==> config.mk <==
export PLATFORM = ihp-sg13g2
export DESIGN_NAME = centroid_divider
export DESIGN_NICKNAME = d
export VERILOG_FILES = /design/src/rtl/centroid_pkg.sv /design/src/rtl/seq_divider.sv /design/src/rtl/centroid_divider.sv
export SDC_FILE = /design/constraint.sdc
export NUM_CORES = 1
export LEC_CHECK = 0
export BUFFER_PORTS_ARGS = -buffer_cell sg13g2_buf_2
export CORE_AREA = 18 18 245 248
export DETAILED_ROUTE_END_ITERATION = 10
export DIE_AREA = 0 0 263 266
export GPL_TIMING_DRIVEN = 0
export PLACE_DENSITY = 0.64
export SLEW_MARGIN = 0
export SYNTH_ARGS = -nofsm -noshare
export SYNTH_HDL_FRONTEND = slang
export SYNTH_SLANG_ARGS = --single-unit
==> constraint.sdc <==
create_clock -name clk -period 2.1 [get_ports clk]
set_input_delay 0.21 -clock clk [delete_from_list [all_inputs] [get_ports clk]]
set_output_delay 0.21 -clock clk [all_outputs]
set_load 0.1 [all_outputs]
==> src/rtl/centroid_pkg.sv <==
// Shared widths, FSM state encoding and output saturation for the centroid divider.
// Pure declarations; no logic, no latency.
package centroid_pkg;

  localparam int DEF_SUM_W   = 32;
  localparam int DEF_CNT_W   = 20;
  localparam int DEF_COORD_W = 16;

  typedef enum logic [1:0] {
    IDLE,
    DIV_X,
    DIV_Y,
    DONE
  } state_e;

  // Clamp a full-width quotient into one coordinate field.
  function automatic logic [DEF_COORD_W-1:0] sat(input logic [DEF_SUM_W:0] q);
    if (|q[DEF_SUM_W:DEF_COORD_W]) sat = '1;
    else                           sat = q[DEF_COORD_W-1:0];
  endfunction

endpackage

==> src/rtl/seq_divider.sv <==
// Restoring divider, one quotient bit per cycle; done pulses SUM_W+1 cycles after load.
// No backpressure: a new load restarts the division immediately.
module seq_divider
  import centroid_pkg::*;
#(
  parameter int SUM_W = DEF_SUM_W,
  parameter int CNT_W = DEF_CNT_W
) (
  input  logic             clk,
  input  logic             reset_n,
  input  logic             load,
  input  logic [SUM_W:0]   numerator,
  input  logic [CNT_W-1:0] denominator,
  output logic [SUM_W:0]   quotient,
  output logic             done
);

  localparam int N  = SUM_W + 1;
  localparam int CW = $clog2(N + 1);

  logic [SUM_W:0]   quo_q, quo_d;
  logic [CNT_W-1:0] rem_q, rem_d;
  logic [CNT_W-1:0] den_q;
  logic [CW-1:0]    cnt_q;
  logic [CNT_W:0]   trial;
  logic             fits;

  // quo_q doubles as the numerator shift register: dividend bits leave the top
  // while quotient bits enter the bottom.
  always_comb begin
    trial = {rem_q, quo_q[SUM_W]};
    fits  = (trial >= {1'b0, den_q});
    rem_d = fits ? CNT_W'(trial - {1'b0, den_q}) : trial[CNT_W-1:0];
    quo_d = {quo_q[SUM_W-1:0], fits};
  end

  always_ff @(posedge clk) begin
    if (!reset_n) begin
      quo_q <= '0;
      rem_q <= '0;
      den_q <= '0;
      cnt_q <= '0;
    end else if (load) begin
      quo_q <= numerator;
      rem_q <= '0;
      den_q <= denominator;
      cnt_q <= CW'(N);
    end else if (cnt_q != '0) begin
      quo_q <= quo_d;
      rem_q <= rem_d;
      cnt_q <= cnt_q - CW'(1);
    end
  end

  // The final bit is presented combinationally so the caller can reload in the same cycle.
  assign done     = (cnt_q == CW'(1));
  assign quotient = quo_d;

endmodule

==> src/rtl/centroid_divider.sv <==
// Per-frame rounded centroid (sum/count) for x then y through one shared divider; result 2*(SUM_W+1)+1 cycles after start.
// start is dropped while busy; coord/found hold between one-cycle coord_valid pulses.
module centroid_divider
  import centroid_pkg::*;
#(
  parameter int SUM_W   = DEF_SUM_W,
  parameter int CNT_W   = DEF_CNT_W,
  parameter int COORD_W = DEF_COORD_W
) (
  input  logic                 clk,
  input  logic                 reset_n,
  input  logic                 start,
  input  logic [SUM_W-1:0]     x_sum,
  input  logic [SUM_W-1:0]     y_sum,
  input  logic [CNT_W-1:0]     count,
  output logic                 busy,
  output logic [2*COORD_W-1:0] coord,
  output logic                 coord_valid,
  output logic                 found
);

  state_e               state_q, state_d;
  logic [SUM_W:0]       ynum_q, ynum_d;
  logic [CNT_W-1:0]     count_q, count_d;
  logic [SUM_W:0]       qx_q, qx_d;
  logic [2*COORD_W-1:0] coord_q, coord_d;
  logic                 found_q, found_d;
  logic                 valid_q, valid_d;

  logic                 div_load, div_done;
  logic [SUM_W:0]       div_num, div_q;
  logic [CNT_W-1:0]     div_den;
  logic [SUM_W:0]       x_num, y_num;

  // Adding count/2 before the divide gives round-half-up; the extra bit absorbs the carry.
  assign x_num = {1'b0, x_sum} + (SUM_W+1)'(count >> 1);
  assign y_num = {1'b0, y_sum} + (SUM_W+1)'(count >> 1);

  seq_divider #(.SUM_W(SUM_W), .CNT_W(CNT_W)) u_div (
    .clk         (clk),
    .reset_n     (reset_n),
    .load        (div_load),
    .numerator   (div_num),
    .denominator (div_den),
    .quotient    (div_q),
    .done        (div_done)
  );

  always_comb begin
    state_d  = state_q;
    ynum_d   = ynum_q;
    count_d  = count_q;
    qx_d     = qx_q;
    coord_d  = coord_q;
    found_d  = found_q;
    valid_d  = 1'b0;
    div_load = 1'b0;
    div_num  = x_num;
    div_den  = count;
    case (state_q)
      // DONE accepts a new frame exactly like IDLE so back-to-back frames lose no cycle.
      IDLE, DONE: begin
        state_d = IDLE;
        if (start) begin
          if (count != '0) begin
            div_load = 1'b1;
            ynum_d   = y_num;
            count_d  = count;
            state_d  = DIV_X;
          end else begin
            found_d = 1'b0;
            valid_d = 1'b1;
            state_d = DONE;
          end
        end
      end
      DIV_X: begin
        if (div_done) begin
          qx_d     = div_q;
          div_load = 1'b1;
          div_num  = ynum_q;
          div_den  = count_q;
          state_d  = DIV_Y;
        end
      end
      DIV_Y: begin
        if (div_done) begin
          coord_d = {sat(qx_q), sat(div_q)};
          found_d = 1'b1;
          valid_d = 1'b1;
          state_d = DONE;
        end
      end
      default: state_d = IDLE;
    endcase
  end

  always_ff @(posedge clk) begin
    if (!reset_n) begin
      state_q <= IDLE;
      ynum_q  <= '0;
      count_q <= '0;
      qx_q    <= '0;
      coord_q <= '0;
      found_q <= 1'b0;
      valid_q <= 1'b0;
    end else begin
      state_q <= state_d;
      ynum_q  <= ynum_d;
      count_q <= count_d;
      qx_q    <= qx_d;
      coord_q <= coord_d;
      found_q <= found_d;
      valid_q <= valid_d;
    end
  end

  assign busy        = (state_q == DIV_X) || (state_q == DIV_Y);
  assign coord       = coord_q;
  assign found       = found_q;
  assign coord_valid = valid_q;

endmodule

==> results of run 1 <==
==> cell usage after synthesis (3+ instances only) <==
| cell | count |
|---|---|
| a21oi_1 | 193 |
| buf_4 | 5 |
| nand2_1 | 177 |
| xnor2_1 | 75 |
| mux2_1 | 12 |
| o21ai_1 | 143 |
| or3_1 | 3 |
| buf_1 | 115 |
| nor2b_1 | 28 |
| nand2b_1 | 36 |
| and4_1 | 4 |
| a21o_1 | 16 |
| nand3b_1 | 6 |
| a22oi_1 | 30 |
| xor2_1 | 38 |
| or2_1 | 19 |
| nor3_1 | 39 |
| and2_1 | 47 |
| buf_2 | 11 |
| nor4_1 | 24 |
| a21oi_2 | 3 |
| a221oi_1 | 58 |
| nand3_1 | 40 |
| inv_1 | 72 |
| and3_1 | 9 |
| dfrbpq_1 | 201 |
| nand4_1 | 19 |
| nor2_1 | 170 |
==> how the worst min path moves through the flow <==
stage	end	slack, ps	cells after the start
floorplan	coord[31]	270	2
CTS	u_div.quo_q[32]	90	3
global route	u_div.quo_q[32]	110	3
detailed placement	coord[20]	280	2
global placement	coord[18]	280	2
finish	u_div.quo_q[32]	110	3
==> worst max-delay path, cell delays in order (launching register included) <==
cell and delay, ps:
dfrbpq_1 200, nor3_1 200, nand3_1 110, buf_1 130, nor2_1 140, buf_1 180
buf_1 160, buf_2 190, buf_1 190, buf_2 210, a21oi_1 60, a221oi_1 140
==> through the flow <==
step | setup TNS (ps) | hold slack (ps) | cells
3_3_place_gp | -12460 | 277 | 1900
5_1_grt | -485 | 107 | 2080
3_5_place_dp | -43140 | 281 | 1992
6_report | 0 | 114 | 2080
4_1_cts | 0 | 86.7 | 2044
2_1_floorplan | 0 | 266 | 1802
==> power groups by stage <==
stage,Sequential (mW),Clock [mW],Combinational (mW)
floorplan,6.21,0,3.01
global placement,6.30,0,4.08
detailed placement,6.31,0,4.34
CTS,6.27,3.36,4.50
global route,6.35,3.51,5.47
finish,6.30,3.36,5.01
==> cells by family after synthesis <==
| kind of cell | count (synthesis) | synth area share, % |
|---|---|---|
| xor gates and xnor gates | 113 | 7.16 |
| DFF | 201 | 43.0 |
| and+or+nand+nor | 626 | 22.9 |
| AOI/OAI and AO/OA | 443 | 19.5 |
| other | 1 | 0.0317 |
| buffers and inverters | 206 | 6.51 |
| muxes | 12 | 0.950 |
==> flip-flops by register name (all words and copies together), names as in the netlist <==
register	cells
ynum_q	33
state_q	2
u_div.den_q	20
u_div.rem_q	20
count_q	20
found	1
coord	32
qx_q	33
coord_valid	1
u_div.quo_q	33
u_div.cnt_q	6
==> layout make-up <==
class	instances	area [um^2]	share of cell area (%)
Multi-Input combinational cell	1194	11800	41.7
Timing Repair Buffer	249	2240	7.91
Sequential cell	201	9860	34.9
Clock buffer	34	1430	5.07
Clock inverter	1	5.44	0.0193
Buffer	128	1080	3.81
Tie cell	201	1460	5.16
Inverter	72	394	1.39
==> per-layer routing <==
| layer | global-route usage [%] | vias up | share of wire (%) |
|---|---|---|---|
| Metal5 | 0 | - | 0.053 |
| Metal4 | 0.513 | 4 | 5.5 |
| Metal3 | 19.4 | 446 | 46 |
| Metal1 | - | 6403 | - |
| Metal2 | 26.9 | 5814 | 48 |
==> timing repair <==
action,in CTS,in global routing
gates resized for setup,31,86
pin swaps,11,59
setup buffers,18,41
hold buffers,0,0
setup endpoints to repair,81,140
==> impl_metrics.toml, run 1 <==
[synth]
seq_area_frac_synth_pct = 43.0
synth.yosys.warnings = 1
synth.avg_cell_area_um2 = 14.3
synth_top_area_share_pct = 43.0
synth.ff_latch_count = 201
synth_area_leader_cell = "dfrbpq_1"
synthesis.area_um2 = 22900
synth_ff_type = "dfrbpq_1"
synthTopCellsByArea = "dfrbpq_1 43%, a21oi_1 7.6%, o21ai_1 5.7%, nand2_1 5.6%, nor2_1 5.4%"
post_synth_num_cell_types = 35
syn_inst = 1602

[run]
cap_viol_max_count = 0

[setup_path]
crit_path_end = "u_div.quo_q[31]"
cp.arrival_ps = 2200
r2r.worst_path.cells = 11
timing.critical_path.to_type = "flop"
worst_r2r_startpoint = "u_div.cnt_q[2]"
setup.worst_path.class = "reg2reg"
worst_setup_path_startpoint = "u_div.cnt_q[2]"
reg2reg_slack_ps = 60
worstPathRequired_ps = 2260
startpoint_type_of_the_worst_setup_path = "flop"
r2r-end = "u_div.quo_q[31]"
critical_path.max_fanout = 8

[worst_hold_path]
min_path_type = "in2reg"
hold_path.startpoint = "x_sum[30]"

[grt]
grt_pass1_vias = 12600
grt_pass1_wl_um = 91800
globalRoute.totalOverflow = 0
antenna_violations_before_repair = 0
groute.usage.overall_pct = 11.5
grt_start_max_net_pins = 9

[drt]
wirelength_metal2_um = 29900
dr_total_vias = 12700
route.metal3.wl_um = 28900
ant_nets = 0
dr_wl_metal4_um = 3460
post_drt_via_cell_ratio = 6.09
route.detailed.wl_per_inst_um = 30.0
drcViolationCount = 0
first_pass_iters = 6
count_of_routing_violations_after_the_opening_detailed_route_iteration = 821
drt_wirelength_um = 62400

[place]
place_congestion = 0.545
dp_slack_ps = -621
placed_cell_areas_um2 = 25900
dp_hpwl_um = 49800
placement.io_buffers = 98

[pwr]
design_power_total_mw = 14.7
net-switching-power_mw = 4.47
leakage_nw = 1570
power.sequential.fraction_pct = 43.0
power.share.clock_pct = 22.9
power_density_nw_per_um2 = 519
cellInternalPower_mw = 10.2
worst_ir_drop_vdd_mv = 16.1
switching_share_of_power_pct = 30.5
p_comb_share_pct = 34.1

[timing]
drv_fanout = 0
layout_min_cycle_time_ps = 2040
tightestPinTransition_ps = 419
slew_viol_final = 0
timing.final.setup_violations = 0
skew_ps = 13.2
maximum_achievable_frequency_mhz = 490
finalCritPeriodShare_pct = 97.2
rsz0062_at_grt = "yes"
max_slew_headroom_pct = 83.3
final_hold_violation_count = 0
final_critical_path_setup_slack_ps = 59.8

[cells_and_area]
final_common_cell = "buf_1"
fin_util_pct = 55.0
fillers = 3039
layout_common_cells = "209 x buf_1, 201 x tiehi, 192 x dfrbpq_1, 188 x a21oi_1, 170 x nand2_1"
flow.area_growth_from_synthesis_pct = 23.3
nNetsFinal = 2165
antenna_cells = 0
drive_gt1_share_pct = 12.5
finish.instance_area_um2 = 28300

[cts]
clock_tree_from_tritoncts = "built"
clk_pin_slew_ps = 30
clock_buffer_count_from_cts = 31
clockRootBuffer = "buf_8"
clkLatencyLatePin_ps = 310
clock_tree.buffer_depth = 3
ctsHtreeMaxLevel = 2
numClockSinks = 201

[floorplanning]
die_width_um = 263
die_h_um = 266
initial_core_util_pct = 44.6
tap-cell-count = 0
standard_cell_core_area_um2 = 51400
std_cell_rows = 60
dieArea_um2 = 70000
ioPinCount = 122

[run_status]
run_status = "completed"
(Power assumes the default switching activity.)
==> run 2, diff against run 1 <==
--- a/config.mk
+++ b/config.mk
@@ -10,7 +10,7 @@
 export DETAILED_ROUTE_END_ITERATION = 10
 export DIE_AREA = 0 0 263 266
 export GPL_TIMING_DRIVEN = 0
-export PLACE_DENSITY = 0.64
+export PLACE_DENSITY = 0.62
 export SLEW_MARGIN = 0
 export SYNTH_ARGS = -nofsm -noshare
 export SYNTH_HDL_FRONTEND = slang
==> constraint.sdc (replaced) <==
create_clock -name clk -period 2.5 [get_ports clk]
set_input_delay 0.25 -clock clk [delete_from_list [all_inputs] [get_ports clk]]
set_output_delay 0.25 -clock clk [all_outputs]
set_load 0.1 [all_outputs]
==> impl_metrics.toml, run 2 (synthesized netlist as in run 1, its figures left out) <==
[grt]
grt_pass1_wl_um = 91000
grt_start_max_net_pins = 9
grt_pass1_vias = 12300
globalRoute.totalOverflow = 0
groute.usage.overall_pct = 11.5
antenna_violations_before_repair = 0

[place]
place_congestion = 0.556
dp_hpwl_um = 49800
instance_count_after_placement_with_tap_cells_included = 1992
placement.io_buffers = 98

[setup_path]
worstPathRequired_ps = 2650
critical_path.max_fanout = 8
crit_path_end = "u_div.rem_q[9]"
worst_setup_path_startpoint = "u_div.rem_q[9]"
worst_r2r_startpoint = "u_div.rem_q[9]"
cp.arrival_ps = 2480
r2r-end = "u_div.rem_q[9]"
startpoint_type_of_the_worst_setup_path = "flop"
r2r.worst_path.cells = 16
timing.critical_path.to_type = "flop"
setup.worst_path.class = "reg2reg"
reg2reg_slack_ps = 170

[drt]
post_drt_via_cell_ratio = 6.09
drcViolationCount = 0
dr_wl_metal4_um = 2940
drt_wirelength_um = 61400
wirelength_metal2_um = 29200
first_pass_iters = 4
dr_total_vias = 12400
ant_nets = 0
route.detailed.wl_per_inst_um = 30.2
route.metal3.wl_um = 29200
count_of_routing_violations_after_the_opening_detailed_route_iteration = 867

[floorplanning]
die_h_um = 266
initial_core_util_pct = 44.6
tap-cell-count = 0
dieArea_um2 = 70000
standard_cell_core_area_um2 = 51400
die_width_um = 263
ioPinCount = 122
std_cell_rows = 60

[cts]
clkLatencyLatePin_ps = 310
clock_tree.buffer_depth = 3
clock_buffer_count_from_cts = 31
clock_tree_from_tritoncts = "built"
clockRootBuffer = "buf_8"
clk_pin_slew_ps = 30
numClockSinks = 201
ctsHtreeMaxLevel = 2

[cells_and_area]
reg_top3 = "qx_q (33), u_div.quo_q (33), ynum_q (33)"
fillers = 3052
drive_gt1_share_pct = 8.20
nNetsFinal = 2122
fin_cells = 2037
antenna_cells = 0
flow.area_growth_from_synthesis_pct = 19.9
layout_common_cells = "208 x buf_1, 201 x dfrbpq_1, 201 x tiehi, 193 x a21oi_1, 177 x nand2_1"
final_common_cell = "buf_1"

[timing]
finalCritPeriodShare_pct = 93.4
final_hold_violation_count = 0
layout_min_cycle_time_ps = 2330
skew_ps = 11.3
max_slew_headroom_pct = 82.2
slew_viol_final = 0
maximum_achievable_frequency_mhz = 428
setup_total_negative_slack_ps = 0
timing.final.setup_violations = 0
tightestPinTransition_ps = 447
drv_fanout = 0

[run]
cap_viol_max_count = 0

[worst_hold_path]
min_path_type = "in2reg"

[pwr]
worst_ir_drop_vdd_mv = 8.12
power_density_nw_per_um2 = 431
leakage_nw = 1600

[run_status]
run_status = "completed"
run 2: cell count changes in the layout (fill, tap and decap cells not counted), moves of 7 or more:
cell | before | now
buf_2 | 139 | 117
buf_4 | 19 | 5
dfrbpq_1 | 192 | 201
dfrbpq_2 | 9 | 0
nand2_1 | 170 | 177
nand2_2 | 8 | 1
nor2b_1 | 21 | 28
nor2b_2 | 7 | 0
run 2: layout make-up:
class	count	area (um^2)	share of cell area, %
buffer	134	1100	4.00
clock buffer	34	1430	5.22
clock inverter	1	5.44	0.0198
inverter	72	392	1.43
multi-input combinational	1194	11600	42.1
sequential	201	9850	35.8
tie	201	1460	5.31
timing repair buffer	200	1660	6.04
run 2: worst min path at each step:
| stage | start | to | slack (ps) | cells past startpoint |
|---|---|---|---|---|
| after floorplan | qx_q[15] | coord[31] | 270 | 2 |
| after global placement | qx_q[14] | coord[30] | 270 | 2 |
| after detailed placement | qx_q[15] | coord[31] | 280 | 2 |
| after CTS | x_sum[30] | u_div.quo_q[32] | 130 | 3 |
| after global routing | x_sum[30] | u_div.quo_q[32] | 130 | 3 |
| final | x_sum[30] | u_div.quo_q[32] | 150 | 3 |
run 2: report_power, final:
group	switching, mW	internal (mW)
registers	0.278	4.99
clock network	0.999	1.82
logic	2.30	1.46
run 2: layer usage:
layer   GRT usage (%)  vias to the layer above  part of all wire (%)
Metal5              0                        -                  0.17
Metal4          0.400                       10                   4.8
Metal3           19.6                      402                    48
Metal2           26.7                     5657                    48
Metal1              -                     6330                     -
run 2: critical path, cell delays in order, from the launching register on:
cell and delay, ps:
dfrbpq_1 170, buf_1 90, buf_1 150, nand2b_1 140, a21o_1 150, nor2_1 140, nand4_1 240, nand2_1 100
a221oi_1 70, buf_1 110, o21ai_1 170, nand3_1 120, and3_1 110, buf_4 70, buf_2 120, and3_1 100
nor4_1 130
run 2: stage by stage:
stage	area, um^2	hold slack (ps)	setup slack (ps)	total power [mW]	utilization (%)
after floorplan	24400	266	516	7.75	-
after global placement	25300	275	48.8	8.74	49.1
after detailed placement	25900	277	-195	8.94	50.4
after CTS	27400	129	36.4	11.8	53.2
after global routing	27500	132	-44.3	12.4	53.5
final	27500	150	165	11.9	53.5
run 2: timing repair:
| item | in CTS | in global routing |
|---|---|---|
| endpoints found under the setup margin | 0 | 34 |
| resized for setup | 0 | 7 |
| setup buffers | 0 | 10 |
| hold buffers | 0 | 0 |
| hold endpoints to repair | 0 | 0 |
==> run 3, diff against run 2 <==
--- a/config.mk
+++ b/config.mk
@@ -5,12 +5,15 @@
 export SDC_FILE = /design/constraint.sdc
 export NUM_CORES = 1
 export LEC_CHECK = 0
+export ABC_CLOCK_PERIOD_IN_PS = 2500
 export BUFFER_PORTS_ARGS = -buffer_cell sg13g2_buf_2
 export CORE_AREA = 18 18 245 248
 export DETAILED_ROUTE_END_ITERATION = 10
 export DIE_AREA = 0 0 263 266
 export GPL_TIMING_DRIVEN = 0
+export HOLD_SLACK_MARGIN = 0.15
 export PLACE_DENSITY = 0.62
+export RECOVER_POWER = 50
 export SLEW_MARGIN = 0
 export SYNTH_ARGS = -nofsm -noshare
 export SYNTH_HDL_FRONTEND = slang
==> impl_metrics.toml, run 3 (synthesized netlist as in run 1, its figures left out) <==
[run_status]
run_status = "completed"

[worst_hold_path]
min_path_type = "in2reg"

[timing]
timing.final.setup_violations = 0
slew_viol_final = 0
drv_fanout = 0
final_hold_violation_count = 0
max_slew_headroom_pct = 82.2
final_critical_path_setup_slack_ps = 142
skew_ps = 9.97
tightestPinTransition_ps = 445
finalCritPeriodShare_pct = 94.3
maximum_achievable_frequency_mhz = 424
layout_min_cycle_time_ps = 2360

[drt]
route.metal3.wl_um = 29200
post_drt_via_cell_ratio = 6.07
drt_wirelength_um = 61400
drcViolationCount = 0
first_pass_iters = 5
ant_nets = 0
dr_wl_metal4_um = 2880
route.detailed.wl_per_inst_um = 30.1
count_of_routing_violations_after_the_opening_detailed_route_iteration = 896
dr_total_vias = 12400
wirelength_metal2_um = 29200

[pwr]
power.share.clock_pct = 23.9
worst_ir_drop_vdd_mv = 8.22
switching_share_of_power_pct = 30.2
leakage_nw = 1600
design_power_total_mw = 11.8
power_density_nw_per_um2 = 432
p_comb_share_pct = 31.6
cellInternalPower_mw = 8.27
net-switching-power_mw = 3.58
power.sequential.fraction_pct = 44.5

[grt]
antenna_violations_before_repair = 0
globalRoute.totalOverflow = 0
grt_start_max_net_pins = 9
grt_pass1_vias = 12300
grt_pass1_wl_um = 91100
groute.usage.overall_pct = 11.5

[place]
dp_hpwl_um = 49800
place_congestion = 0.556
placement.io_buffers = 98
placed_cell_areas_um2 = 25900
dp_slack_ps = -195

[run]
cap_viol_max_count = 0

[setup_path]
worstPathRequired_ps = 2650
setup.worst_path.class = "reg2reg"
cell_family_with_the_largest_share_of_critical_path_delay = "simple AND/OR/NAND/NOR gates"
cp.arrival_ps = 2500
worstPathCellList = "buf_1 -> buf_1 -> nand2b_1 -> a21o_1 -> nor2_1 -> nand4_1 -> nand2_1 -> a221oi_1 -> buf_1 -> o21ai_1 -> nand3_1 -> and3_1 -> buf_4 -> buf_2 -> and3_1 -> nor4_1"
slowest_stage = "nand4_1"
timing.critical_path.to_type = "flop"
cpPeakStageDelay_ps = 250
timing.critical_path.mode_cell = "buf_1"
startpoint_type_of_the_worst_setup_path = "flop"
critical_path.n_buffers_inverters = 5
critical_path.max_fanout = 8

[cts]
clk_pin_slew_ps = 30
numClockSinks = 201
clockRootBuffer = "buf_8"
clock_tree.buffer_depth = 3
clock_tree_from_tritoncts = "built"
clkLatencyLatePin_ps = 310
clock_buffer_count_from_cts = 31
ctsHtreeMaxLevel = 2

[floorplanning]
tap-cell-count = 0
standard_cell_core_area_um2 = 51400
die_h_um = 266
die_width_um = 263
dieArea_um2 = 70000
initial_core_util_pct = 44.6
ioPinCount = 122
std_cell_rows = 60

[cells_and_area]
flow.area_growth_from_synthesis_pct = 19.7
reg_top3 = "qx_q (33), u_div.quo_q (33), ynum_q (33)"
final_common_cell = "buf_1"
nNetsFinal = 2125
fin_util_pct = 53.4
layout_common_cells = "246 x buf_1, 201 x dfrbpq_1, 201 x tiehi, 194 x a21oi_1, 177 x nand2_1"
finish.instance_area_um2 = 27400
fillers = 3079
antenna_cells = 0
drive_gt1_share_pct = 6.27
[run 3: changes by cell type in the layout (fill, tap and decap cells not counted)]
cell | previous run | this run
a21oi_1 | 193 | 194
a21oi_2 | 3 | 2
buf_1 | 208 | 246
buf_2 | 117 | 81
buf_4 | 5 | 4
buf_8 | 8 | 7
dlygate4sd3_1 | 0 | 3
[run 3: cell type report]
type | instances | area, um^2 | area share, %
timing repair buffer | 203 | 1650 | 6.00
clock buffer | 34 | 1430 | 5.23
buffer | 134 | 1070 | 3.92
clock inverter | 1 | 5.44 | 0.0198
multi-input combinational | 1194 | 11600 | 42.2
sequential | 201 | 9850 | 35.9
tie | 201 | 1460 | 5.32
inverter | 72 | 392 | 1.43
[run 3: stage by stage]
stage / cells / hold WS (ps) / setup TNS (ps)
after global placement: 1900 / 275 / 0
after floorplan: 1802 / 266 / 0
after CTS: 2030 / 183 / 0
after detailed placement: 1992 / 277 / -2990
final: 2040 / 204 / 0
after global routing: 2040 / 186 / -82.3
[run 3: final timing paths]
kind / from / to / slack [ps] / cells after the start
setup / recovery: u_div.rem_q[9] / u_div.rem_q[9] / 140 / 16
hold / removal: count[2] / count_q[2] / 200 / 4
setup reg to reg: u_div.rem_q[9] / u_div.rem_q[9] / 140 / 16
hold reg to reg: qx_q[4] / coord[20] / 280 / 2
[run 3: power by group through the flow]
stage	sequential, mW	combinational (mW)	clock (mW)
detailed placement	5.30	3.63	0
global placement	5.30	3.44	0
floorplan	5.22	2.53	0
finish	5.27	3.75	2.83
CTS	5.27	3.65	2.83
global route	5.32	4.16	2.96
[run 3: per-layer routing]
layer | vias up | global-route usage [%] | part of all wire (%)
Metal1 | 6334 | - | -
Metal2 | 5655 | 26.8 | 48
Metal3 | 385 | 19.6 | 48
Metal4 | 4 | 0.400 | 4.7
Metal5 | - | 0 | 0.077
[run 3: repair_timing]
action / in CTS / in global routing
setup endpoints to repair: 0 / 35
gates resized for setup: 0 / 7
setup buffers: 0 / 10
hold buffers: 3 / 0
endpoints found under the hold margin: 2 / 0
[run 3: worst min-delay path: cells and delay by family]
family	cells	cell delay (ps)
AND/OR/NAND/NOR	2	110
AO/OA/AOI/OAI	1	50
buffers and inverters	1	60
